[src/rtl/fetch_pkg.sv]
// Shared types for the instruction fetch front-end.
// State encoding, widths and the buffered {pc, instr} entry.
package fetch_pkg;

  localparam int PC_W    = 6;
  localparam int INSTR_W = 32;

  typedef enum logic [1:0] {
    ST_IDLE,
    ST_RUN,
    ST_HALT
  } fetch_state_e;

  typedef struct packed {
    logic [PC_W-1:0]    pc;
    logic [INSTR_W-1:0] instr;
  } fetch_ent_t;

endpackage

[src/rtl/fetch_buffer.sv]
// Two-entry FIFO of fetched {pc, instr} words.
// Head always sits in slot 0; a pop shifts slot 1 down.
module fetch_buffer
  import fetch_pkg::*;
(
  input  logic       clk,
  input  logic       rst_n,
  input  logic       flush_i,
  input  logic       push_i,
  input  fetch_ent_t push_ent_i,
  input  logic       pop_i,
  output fetch_ent_t head_o,
  output logic       valid_o,
  output logic [1:0] occ_o
);

  fetch_ent_t ent0_q, ent0_d;
  fetch_ent_t ent1_q, ent1_d;
  logic [1:0] occ_q, occ_d;
  logic       do_pop;

  assign do_pop  = pop_i && (occ_q != 2'd0);
  assign head_o  = ent0_q;
  assign valid_o = (occ_q != 2'd0);
  assign occ_o   = occ_q;

  // Next-state: flush wins, then pop/push combinations.
  always_comb begin
    ent0_d = ent0_q;
    ent1_d = ent1_q;
    occ_d  = occ_q;
    if (flush_i) begin
      occ_d = 2'd0;
    end else if (do_pop && push_i) begin
      if (occ_q == 2'd1) begin
        ent0_d = push_ent_i;
      end else begin
        ent0_d = ent1_q;
        ent1_d = push_ent_i;
      end
    end else if (do_pop) begin
      ent0_d = ent1_q;
      occ_d  = occ_q - 2'd1;
    end else if (push_i) begin
      if (occ_q == 2'd0) ent0_d = push_ent_i;
      else               ent1_d = push_ent_i;
      occ_d = occ_q + 2'd1;
    end
  end

  // Entry and occupancy registers.
  always_ff @(posedge clk or negedge rst_n) begin
    if (!rst_n) begin
      ent0_q <= '0;
      ent1_q <= '0;
      occ_q  <= 2'd0;
    end else begin
      ent0_q <= ent0_d;
      ent1_q <= ent1_d;
      occ_q  <= occ_d;
    end
  end

  // Issue throttling must never let a capture hit a full buffer.
  always_ff @(posedge clk) begin
    if (rst_n && push_i && !do_pop && !flush_i)
      assert (occ_q != 2'd2);
  end

endmodule

[src/rtl/fetch_unit.sv]
// Instruction fetch front-end: PC, ROM issue, capture and
// redirect/halt control feeding a 2-entry decode buffer.
module fetch_unit
  import fetch_pkg::*;
#(
  parameter int              ROM_DEPTH = 12,
  parameter logic [PC_W-1:0] RESET_PC  = '0
) (
  input  logic               clk,
  input  logic               rst_n,
  input  logic               start_i,
  output logic [PC_W-1:0]    addra,
  input  logic [INSTR_W-1:0] rom_data_i,
  output logic [INSTR_W-1:0] instr_o,
  output logic [PC_W-1:0]    instr_pc_o,
  output logic               instr_valid_o,
  input  logic               instr_ready_i,
  input  logic               redirect_i,
  input  logic [PC_W-1:0]    redirect_pc_i,
  output logic               halted_o
);

  localparam logic [PC_W:0] RomEnd = (PC_W+1)'(ROM_DEPTH);

  fetch_state_e    state_q, state_d;
  logic [PC_W-1:0] pc_q, pc_d;
  logic            infl_q, infl_d;
  logic [PC_W-1:0] infl_pc_q, infl_pc_d;

  logic       push, pop, flush;
  logic [1:0] occ;
  logic [2:0] need;
  logic       in_rom, redir_in_rom;
  fetch_ent_t head, cap;

  assign in_rom       = ({1'b0, pc_q} < RomEnd);
  assign redir_in_rom = ({1'b0, redirect_pc_i} < RomEnd);
  assign pop   = instr_valid_o && instr_ready_i && !redirect_i;
  assign push  = infl_q && !redirect_i;
  assign need  = {1'b0, occ} + {2'b0, infl_q} - {2'b0, pop};
  assign cap   = '{pc: infl_pc_q, instr: rom_data_i};

  assign addra      = pc_q;
  assign instr_o    = head.instr;
  assign instr_pc_o = head.pc;
  assign halted_o   = (state_q == ST_HALT) &&
                      (occ == 2'd0) && !infl_q;

  // FSM, PC advance and issue decision.
  always_comb begin
    state_d   = state_q;
    pc_d      = pc_q;
    infl_d    = 1'b0;
    infl_pc_d = infl_pc_q;
    flush     = 1'b0;
    priority case (1'b1)
      (state_q == ST_IDLE): begin
        if (start_i) begin
          state_d = ST_RUN;
          pc_d    = RESET_PC;
        end
      end
      redirect_i: begin
        flush   = 1'b1;
        pc_d    = redirect_pc_i;
        state_d = redir_in_rom ? ST_RUN : ST_HALT;
      end
      (state_q == ST_RUN): begin
        if (!in_rom) begin
          state_d = ST_HALT;
        end else if (need < 3'd2) begin
          infl_d    = 1'b1;
          infl_pc_d = pc_q;
          pc_d      = pc_q + 1'b1;
        end
      end
      default: ;
    endcase
  end

  // Control state registers.
  always_ff @(posedge clk or negedge rst_n) begin
    if (!rst_n) begin
      state_q   <= ST_IDLE;
      pc_q      <= RESET_PC;
      infl_q    <= 1'b0;
      infl_pc_q <= '0;
    end else begin
      state_q   <= state_d;
      pc_q      <= pc_d;
      infl_q    <= infl_d;
      infl_pc_q <= infl_pc_d;
    end
  end

  fetch_buffer u_buf (
    .clk        (clk),
    .rst_n      (rst_n),
    .flush_i    (flush),
    .push_i     (push),
    .push_ent_i (cap),
    .pop_i      (pop),
    .head_o     (head),
    .valid_o    (instr_valid_o),
    .occ_o      (occ)
  );

endmodule
[config.mk]
export PLATFORM = ihp-sg13g2
export DESIGN_NAME = fetch_unit
export DESIGN_NICKNAME = d
export VERILOG_FILES = /design/src/rtl/fetch_pkg.sv /design/src/rtl/fetch_buffer.sv /design/src/rtl/fetch_unit.sv
export SDC_FILE = /design/constraint.sdc
export NUM_CORES = 1
export LEC_CHECK = 0
export BUFFER_PORTS_ARGS = -buffer_cell sg13g2_buf_4
export CORE_MARGIN = 30
export CORE_UTILIZATION = 60
export DETAILED_ROUTE_END_ITERATION = 8
export GPL_TIMING_DRIVEN = 0
export PLACE_DENSITY = 0.88
export SYNTH_ARGS = -nofsm -noshare
export SYNTH_HDL_FRONTEND = slang
export SYNTH_HIERARCHICAL = 1
export SYNTH_SLANG_ARGS = --single-unit
[constraint.sdc]
create_clock -name clk -period 2.94 [get_ports clk]
set_clock_uncertainty 0.15 [all_clocks]
set_input_delay 0.735 -clock clk [delete_from_list [all_inputs] [get_ports clk]]
set_output_delay 0.735 -clock clk [all_outputs]
set_load 0.01 [all_outputs]
### After elaboration in Yosys (flattened, before gate mapping)

Cells that the tools add are included.

* add/sub/neg operators: 5
* magnitude comparators: 3
* eq/ne operators: 9
* mux-type cells: 33
* bitwise operators: 3
* reductions and logical operators: 25

Operators by type and width (count)
* 2-to-1 mux 38 bit: 10
* 2-to-1 mux 6 bit: 6
* 2-to-1 mux 2 bit: 10
* nonzero test 3 bit: 6
* < comparator 6 x 4 -> 1 bit, second input constant: 2
* AND reduction 5 bit: 2
* != test 2 bit, second input constant: 4
* logical AND 1 bit: 7
* 2-to-1 mux 1 bit: 7
* adder 6 x 1 -> 6 bit, second input constant: 1
* AND reduction 3 bit: 2
* == test 2 x 1 -> 1 bit, second input constant: 2
* zero test 2 bit: 2
* AND reduction 4 bit: 1
* nonzero test 2 bit: 2
* adder 2 x 1 -> 3 bit: 1
* < comparator 3 x 2 -> 1 bit, second input constant: 1
* != test 3 x 2 -> 1 bit, second input constant: 1
* inverter 1 bit: 3
* subtractor 3 x 1 -> 3 bit: 1
* adder 2 x 1 -> 2 bit, second input constant: 1
* == test 2 bit, second input constant: 1
* zero test 1 bit: 2
* != test 2 x 1 -> 1 bit, second input constant: 1
* other kinds (2): 2

* register bits: 93
* output and inout port bits: 46
* word-level logic and storage cells: 87

### Logic depth before layout (Yosys ltp)

Gate-level depths: netlist of run 1.

* word-level depth: 10
* mapped depth: 9

### Hierarchy

The synthesis of run 1 kept the hierarchy.

By module, submodules not included
* fetch_buffer: instances 1, cells an instance 222, area an instance 6288.7 um^2
* fetch_unit: instances 1, cells an instance 103, area an instance 1554.8 um^2

### Worst setup path before layout of run 1

OpenSTA, ideal clock, no wires.

* kind: in2reg
* start: in redirect_i
* end: reg u_buf.ent0_q, in the netlist u_buf/head_o[32]
* arrival: 1.657 ns
* data required time: 2.668 ns
* slack: 1.011 ns
* stages: 8
* cell sequence: buf_1 > nor2b_1 > nor2b_1 > o21ai_1 > buf_4 > buf_8 > mux2_1 > mux2_1

* elaborated cells on any way between the ends: 13
* classes of those cells: 4 x mux; 1 x bitwise; 8 x reduce/logical

RTL lines
* from (decl): RTL line fetch_unit.sv:18 `input logic redirect_i,`
* zero test 1 bit *: RTL line fetch_unit.sv:39 `assign push = infl_q && !redirect_i;`
* logical AND 1 bit *: RTL line fetch_unit.sv:39
* via push: RTL line fetch_unit.sv:30 `logic push, pop, flush;`
* logical AND 1 bit: RTL line fetch_buffer.sv:34 `end else if (do_pop && push_i) begin`
* nonzero test 3 bit (no line)
* AND reduction 3 bit (no line)
* to (signal assigned): RTL line fetch_buffer.sv:58 `ent0_q <= ent0_d;`
* to (decl): RTL line fetch_buffer.sv:17 `fetch_ent_t ent0_q, ent0_d;`

The timed path passes the listed nets; every way through them passes the cells marked *.
A chain may end at the register's enable or synchronous reset.

### Final worst setup path of run 1

* start: in redirect_i
* end: reg u_buf.ent0_q, in the netlist u_buf/head_o[24]

The elaborated chain is that of the path after synthesis.

==> results_dict.tcl, run 1 <==
set metrics [dict create \
    cts_tree "done" \
    path_cells "buf_4 -> buf_1 -> nor2b_1 -> nor2b_1 -> o21ai_1 -> buf_4 -> buf_1 -> buf_8 -> buf_1 -> mux2_1 -> mux2_1" \
    start_kind "input pin" \
    rsz0062_at_grt "no" \
    wirelength_um 14900 \
    dr_wl_metal4_um 301 \
    leakagePower_nw 283 \
    layout_worst_path_cycle_share_pct 77.6 \
    max-vdd-ir-drop_v 0.00316 \
    drv_cap 0 \
    clock.fmax_mhz 438 \
    netlist_instances 325 \
    fin_nets 508 \
    final_cell_mix "mux2_1, dfrbpq_1, buf_4" \
    drive_above_1_share_pct 26.4 \
    drv_fanout 1 \
    numCtsBuffers 17 \
    core_area_um2 12900 \
    finalNonFillerCells 466 \
    cp_common_cell "buf_1" \
    crit_required_ps 3010 \
    cellPowerDensity_nw_per_um2 355 \
    hold_viol 0 \
    routedWlPerCell_um 31.9 \
    status "finished with violations" \
    highest_layer "Metal4" \
    netSwitchingFraction_pct 19.3 \
    cts.sinks 93 \
    period_needed_ps 2280 \
    drc 0 \
    synth_cell_types 28 \
    drtPass1Iterations 4 \
    place_inst 446 \
    cts_setup_buffers 0 \
    crit_fanout 8 \
    cpMaxStageDelayCell "buf_1" \
    synth_nets 368 \
    grt_overflow 0 \
    cts_resized 0 \
    setup_viol 0 \
    vias 2933 \
    maxSlewHeadroom_pct 87.9 \
    ys_seq_area_share_pct 58.1 \
    grt_max_degree 17 \
    boundaryPins 89 \
    h-tree-depth 4 \
    antenna_left 0 \
    n_fill_cell 488 \
    critPathKind "input pin to flop" \
    dieArea_um2 30400 \
    hold_class "flop to flop" \
    std_cell_rows 30 \
    clkPwrFrac_pct 20.8 \
    grt_pass1_wl_um 22700 \
    worstMarginPinSlew_ps 305 \
    slew_viol_final 0 \
    synth_warnings 4 \
    area_growth_syn_to_layout_pct 24.5 \
    drt-initial-drc-count 149 \
    die_h_um 174 \
    seq_power_share_pct 61.1 \
    setup_tns_ps 0 \
    critPathMaxStageDelay_ps 240 \
    syn_area_um2 7840 \
    numPortBuffers 88 \
    wl_metal3_um 6530 \
    final_common_cell "mux2_1" \
    wl_metal2_um 8030 \
    cts_hold_buf 0 \
    grt_usage_pct 6.65 \
    p_int_w 0.00280 \
    grt_pass1_vias 3122 \
    initial_core_util_pct 60.8 \
    p_comb_share_pct 18.1 \
    clockBufferDepth 2 \
    num_tap_cells 0 \
    ys_ff_latch 93 \
    via_per_inst 6.29 \
    cp-end-kind "flop" \
    dp_hpwl_um 11800 \
    antenna_found_initial 0 \
    p_sw_w 0.000670 \
    violations "fanout limit" \
    synth.avg_cell_area_um2 24.1 \
    die_w_um 174 \
    crit_arrival_ps 2350 \
    cts_root_buf "buf_4" \
    routabilityCongestion 0.521 \
    clk_latency_ps 340 \
    antenna_cells 0 \
    path_clk_slew_ps 40 \
]
synthesized netlist by cell type:
library cell | n | share of area, %
or2_1 | 4 | 0.46
buf_4 | 3 | 0.56
a22oi_1 | 3 | 0.41
a21o_1 | 3 | 0.49
buf_2 | 5 | 0.58
nand4_1 | 4 | 0.56
nor3_1 | 6 | 0.69
buf_1 | 1 | 0.093
nor2b_2 | 1 | 0.16
nand2b_1 | 1 | 0.12
or4_1 | 1 | 0.19
o21ai_1 | 16 | 1.9
a21oi_1 | 3 | 0.35
a21oi_2 | 2 | 0.37
nand3b_1 | 3 | 0.49
and2_1 | 3 | 0.35
xnor2_1 | 1 | 0.19
or3_1 | 2 | 0.32
nand3_1 | 5 | 0.58
nor2_1 | 10 | 0.93
dfrbpq_1 | 93 | 58
and3_1 | 2 | 0.32
mux2_1 | 117 | 27
inv_1 | 9 | 0.62
nor2b_1 | 6 | 0.69
nand2_1 | 12 | 1.1
buf_8 | 7 | 2.1
nor4_1 | 2 | 0.28
routing by layer:
metal	vias to the layer above	GRT usage, %
Metal3	60	10.4
Metal4	0	0
Metal1	1526	-
Metal5	-	0
Metal2	1347	16.9
worst max-delay path: cells and delay by family:
kind,cells,cell delay (ps)
buffers and inverters,6,920
muxes,2,340
and+or+nand+nor,2,210
AOI/OAI and AO/OA,1,140
final cells by class:
type / count / area [um2] / share of cell area (%)
Multi-Input combinational cell: 207 / 2980 / 30.5
Timing Repair Buffer: 121 / 1520 / 15.5
Sequential cell: 93 / 4560 / 46.6
Clock buffer: 17 / 392 / 4.01
Inverter: 9 / 49.0 / 0.501
Buffer: 16 / 261 / 2.67
Clock inverter: 3 / 16.3 / 0.167
through the flow:
stage | power (W) | setup WS [ps] | hold slack (ps) | util (%) | instance area [um2]
after floorplan | 0.00240 | 1010 | 115 | - | 7840
after CTS | 0.00349 | 646 | 138 | 75.7 | 9770
after detailed placement | 0.00277 | 289 | 128 | 72.6 | 9360
after global placement | 0.00274 | 797 | 125 | 70.7 | 9120
final | 0.00347 | 658 | 134 | 75.7 | 9770
after global routing | 0.00360 | 537 | 142 | 75.7 | 9770
sequential cells by signal (all words and copies together), names as in the netlist:
| name | flops |
|---|---|
| u_buf/occ_o | 2 |
| infl_pc_q | 6 |
| infl_q | 1 |
| state_q | 2 |
| u_buf/head_o | 38 |
| u_buf/ent1_q | 38 |
| addra | 6 |
kinds of logic (layout without fill, tap and decap cells):
kind of cell	after synthesis	count (layout)	synth area share (%)
flip-flops	93	93	58.1
AO/OA/AOI/OAI	27	27	3.47
multiplexers	117	117	27.1
XOR/XNOR	1	1	0.185
buffers and inverters	25	166	3.96
AND/OR/NAND/NOR	62	62	7.24
worst paths after layout:
check / slack (ps) / startpoint / cells past startpoint / endpoint
setup / recovery: 660 / redirect_i / 11 / u_buf/head_o[24]$_DFFE_PN0P_
hold / removal: 130 / infl_pc_q[5]$_DFFE_PN0P_ / 1 / infl_pc_q[5]$_DFFE_PN0P_
setup reg to reg: 680 / u_buf/occ_o[1]$_DFFE_PN0P_ / 12 / u_buf/ent1_q[23]$_DFFE_PN0P_
hold reg to reg: 130 / infl_pc_q[5]$_DFFE_PN0P_ / 1 / infl_pc_q[5]$_DFFE_PN0P_
max in group asynchronous: 1580 / rst_n / 4 / u_buf/head_o[21]$_DFFE_PN0P_
min in group asynchronous: 760 / rst_n / 3 / u_buf/head_o[0]$_DFFE_PN0P_
power groups by stage:
| stage | clock (W) | combinational (W) | sequential (W) |
|---|---|---|---|
| after floorplan | 0 | 0.000257 | 0.00214 |
| after global placement | 0 | 0.000608 | 0.00213 |
| after detailed placement | 0 | 0.000637 | 0.00214 |
| after CTS | 0.000731 | 0.000640 | 0.00212 |
| after global routing | 0.000777 | 0.000683 | 0.00214 |
| final | 0.000721 | 0.000626 | 0.00212 |
Note: power is estimated with default switching activity, not from simulation.
==> run 2: changes to the inputs <==
- ABC_AREA: default -> 1
- CORE_UTILIZATION: 60 -> 58
- PLACE_DENSITY: 0.88 -> 0.82
- clock period: 2.94 -> 2.35 ns (I/O delays scaled with it)
==> results_dict.tcl, run 2 <==
set metrics [dict create \
    antenna_found_initial 0 \
    boundaryPins 89 \
    synth_warnings 4 \
    clockBufferDepth 2 \
    ys_ff_latch 93 \
    cellPowerDensity_nw_per_um2 523 \
    cpMaxStageDelayCell "dfrbpq_1" \
    cts_setup_buffers 0 \
    drc 0 \
    grt_usage_pct 8.59 \
    numCtsBuffers 17 \
    crit_arrival_ps 2160 \
    area_growth_syn_to_layout_pct 20.6 \
    synth_most_common_cell "nand2_1" \
    status "finished with violations" \
    synth_cell_types 28 \
    dr_wl_metal4_um 1780 \
    synthFlopType "dfrbpq_1" \
    core_area_um2 17700 \
    dp_hpwl_um 19500 \
    cts_root_buf "buf_4" \
    synth_commonest_cells "nand2_1, nand3_1, dfrbpq_1" \
    grt_max_degree 17 \
    hold_viol 0 \
    cp_common_cell "nand2_1" \
    std_cell_rows 35 \
    num_tap_cells 0 \
    clk_latency_ps 330 \
    r2r_start "u_buf/occ_o[0]$_DFFE_PN0P_" \
    drtPass1Iterations 5 \
    critPathKind "flop to flop" \
    final_cell_mix "nand2_1, nand3_1, buf_4" \
    antenna_left 0 \
    wirelength_um 24500 \
    wl_metal3_um 10300 \
    slew_viol_final 0 \
    grt_pass1_vias 5729 \
    routedWlPerCell_um 25.4 \
    critPathMaxStageDelay_ps 230 \
    fin_nets 1008 \
    dieArea_um2 37800 \
    drive_above_1_share_pct 18.1 \
    drt-initial-drc-count 381 \
    holdCritStartpoint "u_buf/head_o[19]$_DFFE_PN0P_" \
    cts_tree "done" \
    path_cells "buf_8 -> inv_4 -> nand2_2 -> nand2_1 -> nor2b_2 -> inv_1 -> nor3_2 -> buf_2 -> buf_1 -> buf_4 -> buf_1 -> nand2_1 -> nand2_1 -> nor2_1 -> nor2b_1" \
    violations "fanout limit" \
    crit_required_ps 2410 \
    vias 5871 \
    h-tree-depth 4 \
    synth.avg_cell_area_um2 13.2 \
    power.total_w 0.00661 \
    max-vdd-ir-drop_v 0.00675 \
    drv_fanout 1 \
    synth_top_area_share_pct 43.5 \
    die_w_um 194 \
    final_util_pct 71.3 \
    leakagePower_nw 407 \
    cts_resized 0 \
    start_kind "flop" \
    die_h_um 194 \
    layout_worst_path_cycle_share_pct 89.4 \
    routabilityCongestion 0.519 \
    numPortBuffers 88 \
    netlist_instances 793 \
    period_needed_ps 2100 \
    initial_core_util_pct 59.1 \
    grt_overflow 0 \
    startpoint "u_buf/occ_o[0]$_DFFE_PN0P_" \
    synth_nets 836 \
    cts_hold_buf 0 \
    rsz0062_at_grt "no" \
    crit_fanout 8 \
    maxSlewHeadroom_pct 88.4 \
    dp_worst_setup_slack_ps -99.9 \
    drv_cap 0 \
    path_clk_slew_ps 40 \
    hold_ws_ps 145 \
    worstMarginPinSlew_ps 291 \
    fin_ws_ps 249 \
    final_common_cell "nand2_1" \
    cp-end-kind "flop" \
    via_per_inst 6.08 \
    setup_viol 0 \
    clock.fmax_mhz 476 \
    syn_area_um2 10500 \
    antenna_cells 0 \
    hold_class "flop to flop" \
    highest_layer "Metal5" \
    ys_top_cells_by_area "dfrbpq_1, nand2_1, nand3_1" \
    grt_pass1_wl_um 38600 \
    ys_seq_area_share_pct 43.5 \
    wl_metal2_um 12400 \
    synth_top_area_cell "dfrbpq_1" \
    cts.sinks 93 \
]
[run 2: cell count changes in the layout (fill, tap and decap cells not counted), moves of 8 or more]
cell      before  now
nor2b_1        6   40
mux2_1       117    0
o21ai_1       16   49
nand2b_1       1   30
buf_1         34   77
nand2_2        0   12
nand2b_2       0    8
nand3_1        5  123
buf_2          5   15
nand2_1       12  265
nor2_1        10   46
inv_1         12   56
[run 2: per-stage QoR]
| stage | instance area [um2] | TNS [ps] | cells |
|---|---|---|---|
| after global routing | 12600 | 0 | 966 |
| final | 12600 | 0 | 966 |
| after CTS | 12600 | 0 | 965 |
| after detailed placement | 12200 | -887 | 945 |
| after global placement | 11800 | 0 | 881 |
| after floorplan | 10500 | 0 | 793 |
[run 2: power breakdown]
part           internal (W)  total, W  switching (W)
clock network      0.000517  0.000919       0.000401
logic               0.00115   0.00235        0.00120
registers           0.00306   0.00335       0.000290
total               0.00472   0.00661        0.00189
[run 2: layout make-up]
class / instances / area (um2)
repair buffers: 153 / 1750
multi-input cells: 590 / 4890
clock buffers: 17 / 392
inverters: 60 / 354
clock inverters: 3 / 16.3
plain buffers: 50 / 675
fillers: 837 / 5080
flip-flops and latches: 93 / 4560
[run 2: kinds of logic (layout without fill, tap and decap cells)]
family                 count (synthesis)  after routing  synth area share [%]
and+or+nand+nor                      536            536                  42.0
buffers and inverters                110            283                  9.82
DFF                                   93             93                  43.5
AOI/OAI and AO/OA                     54             54                  4.74
[run 2: critical path, delay by kind of cell, from the launching register on]
family	cells	cell delay, ps
flops	1	230
simple gates	8	730
buf+inv	7	870
[run 2: worst paths after layout]
path	endpoint	slack (ps)	cells past startpoint
max reg2reg	u_buf/head_o[24]$_DFFE_PN0P_	250	15
min reg2reg	u_buf/head_o[19]$_DFFE_PN0P_	140	2
min	u_buf/head_o[19]$_DFFE_PN0P_	140	2
max	u_buf/head_o[24]$_DFFE_PN0P_	250	15
max in group asynchronous	infl_pc_q[3]$_DFFE_PN0P_	760	5
min in group asynchronous	u_buf/occ_o[1]$_DFFE_PN0P_	470	2
[run 2: routing by layer]
layer | vias to the layer above | GRT usage (%)
Metal3 | 336 | 12.8
Metal5 | - | 0
Metal4 | 6 | 0.299
Metal2 | 2604 | 22.3
Metal1 | 2925 | -
==> run 3: changes to the inputs <==
- CELL_PAD_IN_SITES_DETAIL_PLACEMENT: default -> 2
- CELL_PAD_IN_SITES_GLOBAL_PLACEMENT: default -> 2
- CORE_UTILIZATION: 58 -> 36
- PLACE_DENSITY: 0.82 -> default
- PLACE_DENSITY_LB_ADDON: default -> 0.1
- SLEW_MARGIN: default -> 30
==> results_dict.tcl, run 3 (synthesis gave the netlist of run 2 again) <==
set metrics [dict create \
    status "finished with violations" \
    violations "fanout limit" \
    highest_layer "Metal4" \
    final_cell_mix "nand2_1, nand3_1, buf_4" \
    critPathKind "flop to flop" \
    area_growth_syn_to_layout_pct 24.1 \
    cp-end-kind "flop" \
    n_fill_cell 1993 \
    wl_metal2_um 17000 \
    setup_viol 0 \
    clockBufferDepth 2 \
    netSwitchingFraction_pct 28.3 \
    layout_worst_path_cycle_share_pct 92.0 \
    grt_usage_pct 7.58 \
    via_per_inst 5.85 \
    crit_fanout 8 \
    antenna_found_initial 0 \
    vias 5651 \
    cts_hold_buf 0 \
    p_comb_share_pct 33.1 \
    clock.fmax_mhz 462 \
    wl_metal3_um 12600 \
    worstMarginPinSlew_ps 296 \
    boundaryPins 89 \
    drv_cap 0 \
    period_needed_ps 2160 \
    final_util_pct 45.0 \
    dieArea_um2 53200 \
    wirelength_um 30200 \
    max-vdd-ir-drop_v 0.0242 \
    rsz0062_at_grt "no" \
    drt-initial-drc-count 211 \
    start_kind "flop" \
    path_clk_slew_ps 30 \
    dr_wl_metal4_um 581 \
    num_tap_cells 0 \
    drc 0 \
    antenna_cells 0 \
    core_area_um2 28900 \
    h-tree-depth 4 \
    hold_viol 0 \
    fin_nets 1008 \
    cts_tree "done" \
    cellPowerDensity_nw_per_um2 562 \
    crit_arrival_ps 2200 \
    seq_power_share_pct 45.9 \
    crit_required_ps 2390 \
    p_sw_w 0.00207 \
    drive_above_1_share_pct 18.4 \
    clk_latency_ps 300 \
    grt_max_degree 17 \
    die_h_um 231 \
    grt_pass1_wl_um 46200 \
    drtPass1Iterations 4 \
    maxSlewHeadroom_pct 88.2 \
    routabilityCongestion 0.516 \
    std_cell_rows 45 \
    leakagePower_nw 1050 \
    grt_pass1_vias 6141 \
    initial_core_util_pct 36.3 \
    hold_class "flop to flop" \
    cts.sinks 93 \
    p_int_w 0.00524 \
    hold_ws_ps 150 \
    drv_fanout 1 \
    numPortBuffers 88 \
    slew_viol_final 0 \
    routedWlPerCell_um 31.3 \
    cts_root_buf "buf_8" \
    die_w_um 231 \
    grt_overflow 0 \
    antenna_left 0 \
    dp_hpwl_um 24200 \
    final_common_cell "nand2_1" \
    numCtsBuffers 17 \
    clkPwrFrac_pct 21.0 \
]
run 3: layer usage:
metal | global-route usage (%) | vias to the layer above
Metal1 | - | 2921
Metal2 | 20.0 | 2647
Metal3 | 11.3 | 83
Metal4 | 0.0323 | 0
Metal5 | 0 | -
run 3: final cells by class:
type,instances,area [um2],share of cell area (%)
Buffer,50,675,5.19
Clock buffer,17,749,5.76
Clock inverter,3,16.3,0.126
Inverter,60,356,2.74
Multi-Input combinational cell,590,4900,37.7
Sequential cell,93,4560,35.0
Timing Repair Buffer,153,1750,13.5
run 3: worst paths after layout:
| path | from | endpoint | cells after the start | slack [ps] |
|---|---|---|---|---|
| setup / recovery | u_buf/occ_o[1]$_DFFE_PN0P_ | u_buf/head_o[32]$_DFFE_PN0P_ | 13 | 190 |
| hold / removal | state_q[0]$_DFFE_PN0P_ | state_q[0]$_DFFE_PN0P_ | 2 | 150 |
| setup reg to reg | u_buf/occ_o[1]$_DFFE_PN0P_ | u_buf/head_o[32]$_DFFE_PN0P_ | 13 | 190 |
| hold reg to reg | state_q[0]$_DFFE_PN0P_ | state_q[0]$_DFFE_PN0P_ | 2 | 150 |
| max in group asynchronous | rst_n | addra[4]$_DFFE_PN0P_ | 4 | 950 |
| min in group asynchronous | rst_n | u_buf/head_o[8]$_DFFE_PN0P_ | 2 | 510 |
run 3: stage by stage:
step           std cells  worst slack [ps]  TNS [ps]  power (W)  cell area (um2)
6_report             966               188         0    0.00731            13000
5_1_grt              966              36.6         0    0.00773            13000
4_1_cts              966              63.2         0    0.00739            13000
3_5_place_dp         946              -325     -5700    0.00582            12200
3_3_place_gp         881               240         0    0.00559            11800
2_1_floorplan        793               720         0    0.00465            10500
run 3: worst max-delay path: stages (launching register included):
cell	delay, ps
dfrbpq_1	280
inv_2	110
nand2_2	100
nand2_1	80
nor2b_2	200
nand2_2	140
nand2_2	70
buf_8	80
buf_1	230
buf_8	140
buf_1	180
nand3_1	110
nor2_1	110
nor2b_1	50
run 3: what timing repair did:
| action | CTS | global route |
|---|---|---|
| endpoints found under the hold margin | 0 | 0 |
| pin swaps | 0 | 0 |
| gates resized for setup | 1 | 2 |
| setup buffers | 0 | 0 |
| endpoints found under the setup margin | 2 | 26 |
run 3: power groups by stage:
stage	registers (W)	clock network (W)	logic, W
floorplan	0.00336	0	0.00129
global placement	0.00334	0	0.00225
detailed placement	0.00338	0	0.00244
CTS	0.00336	0.00156	0.00247
global route	0.00342	0.00162	0.00270
finish	0.00335	0.00153	0.00242
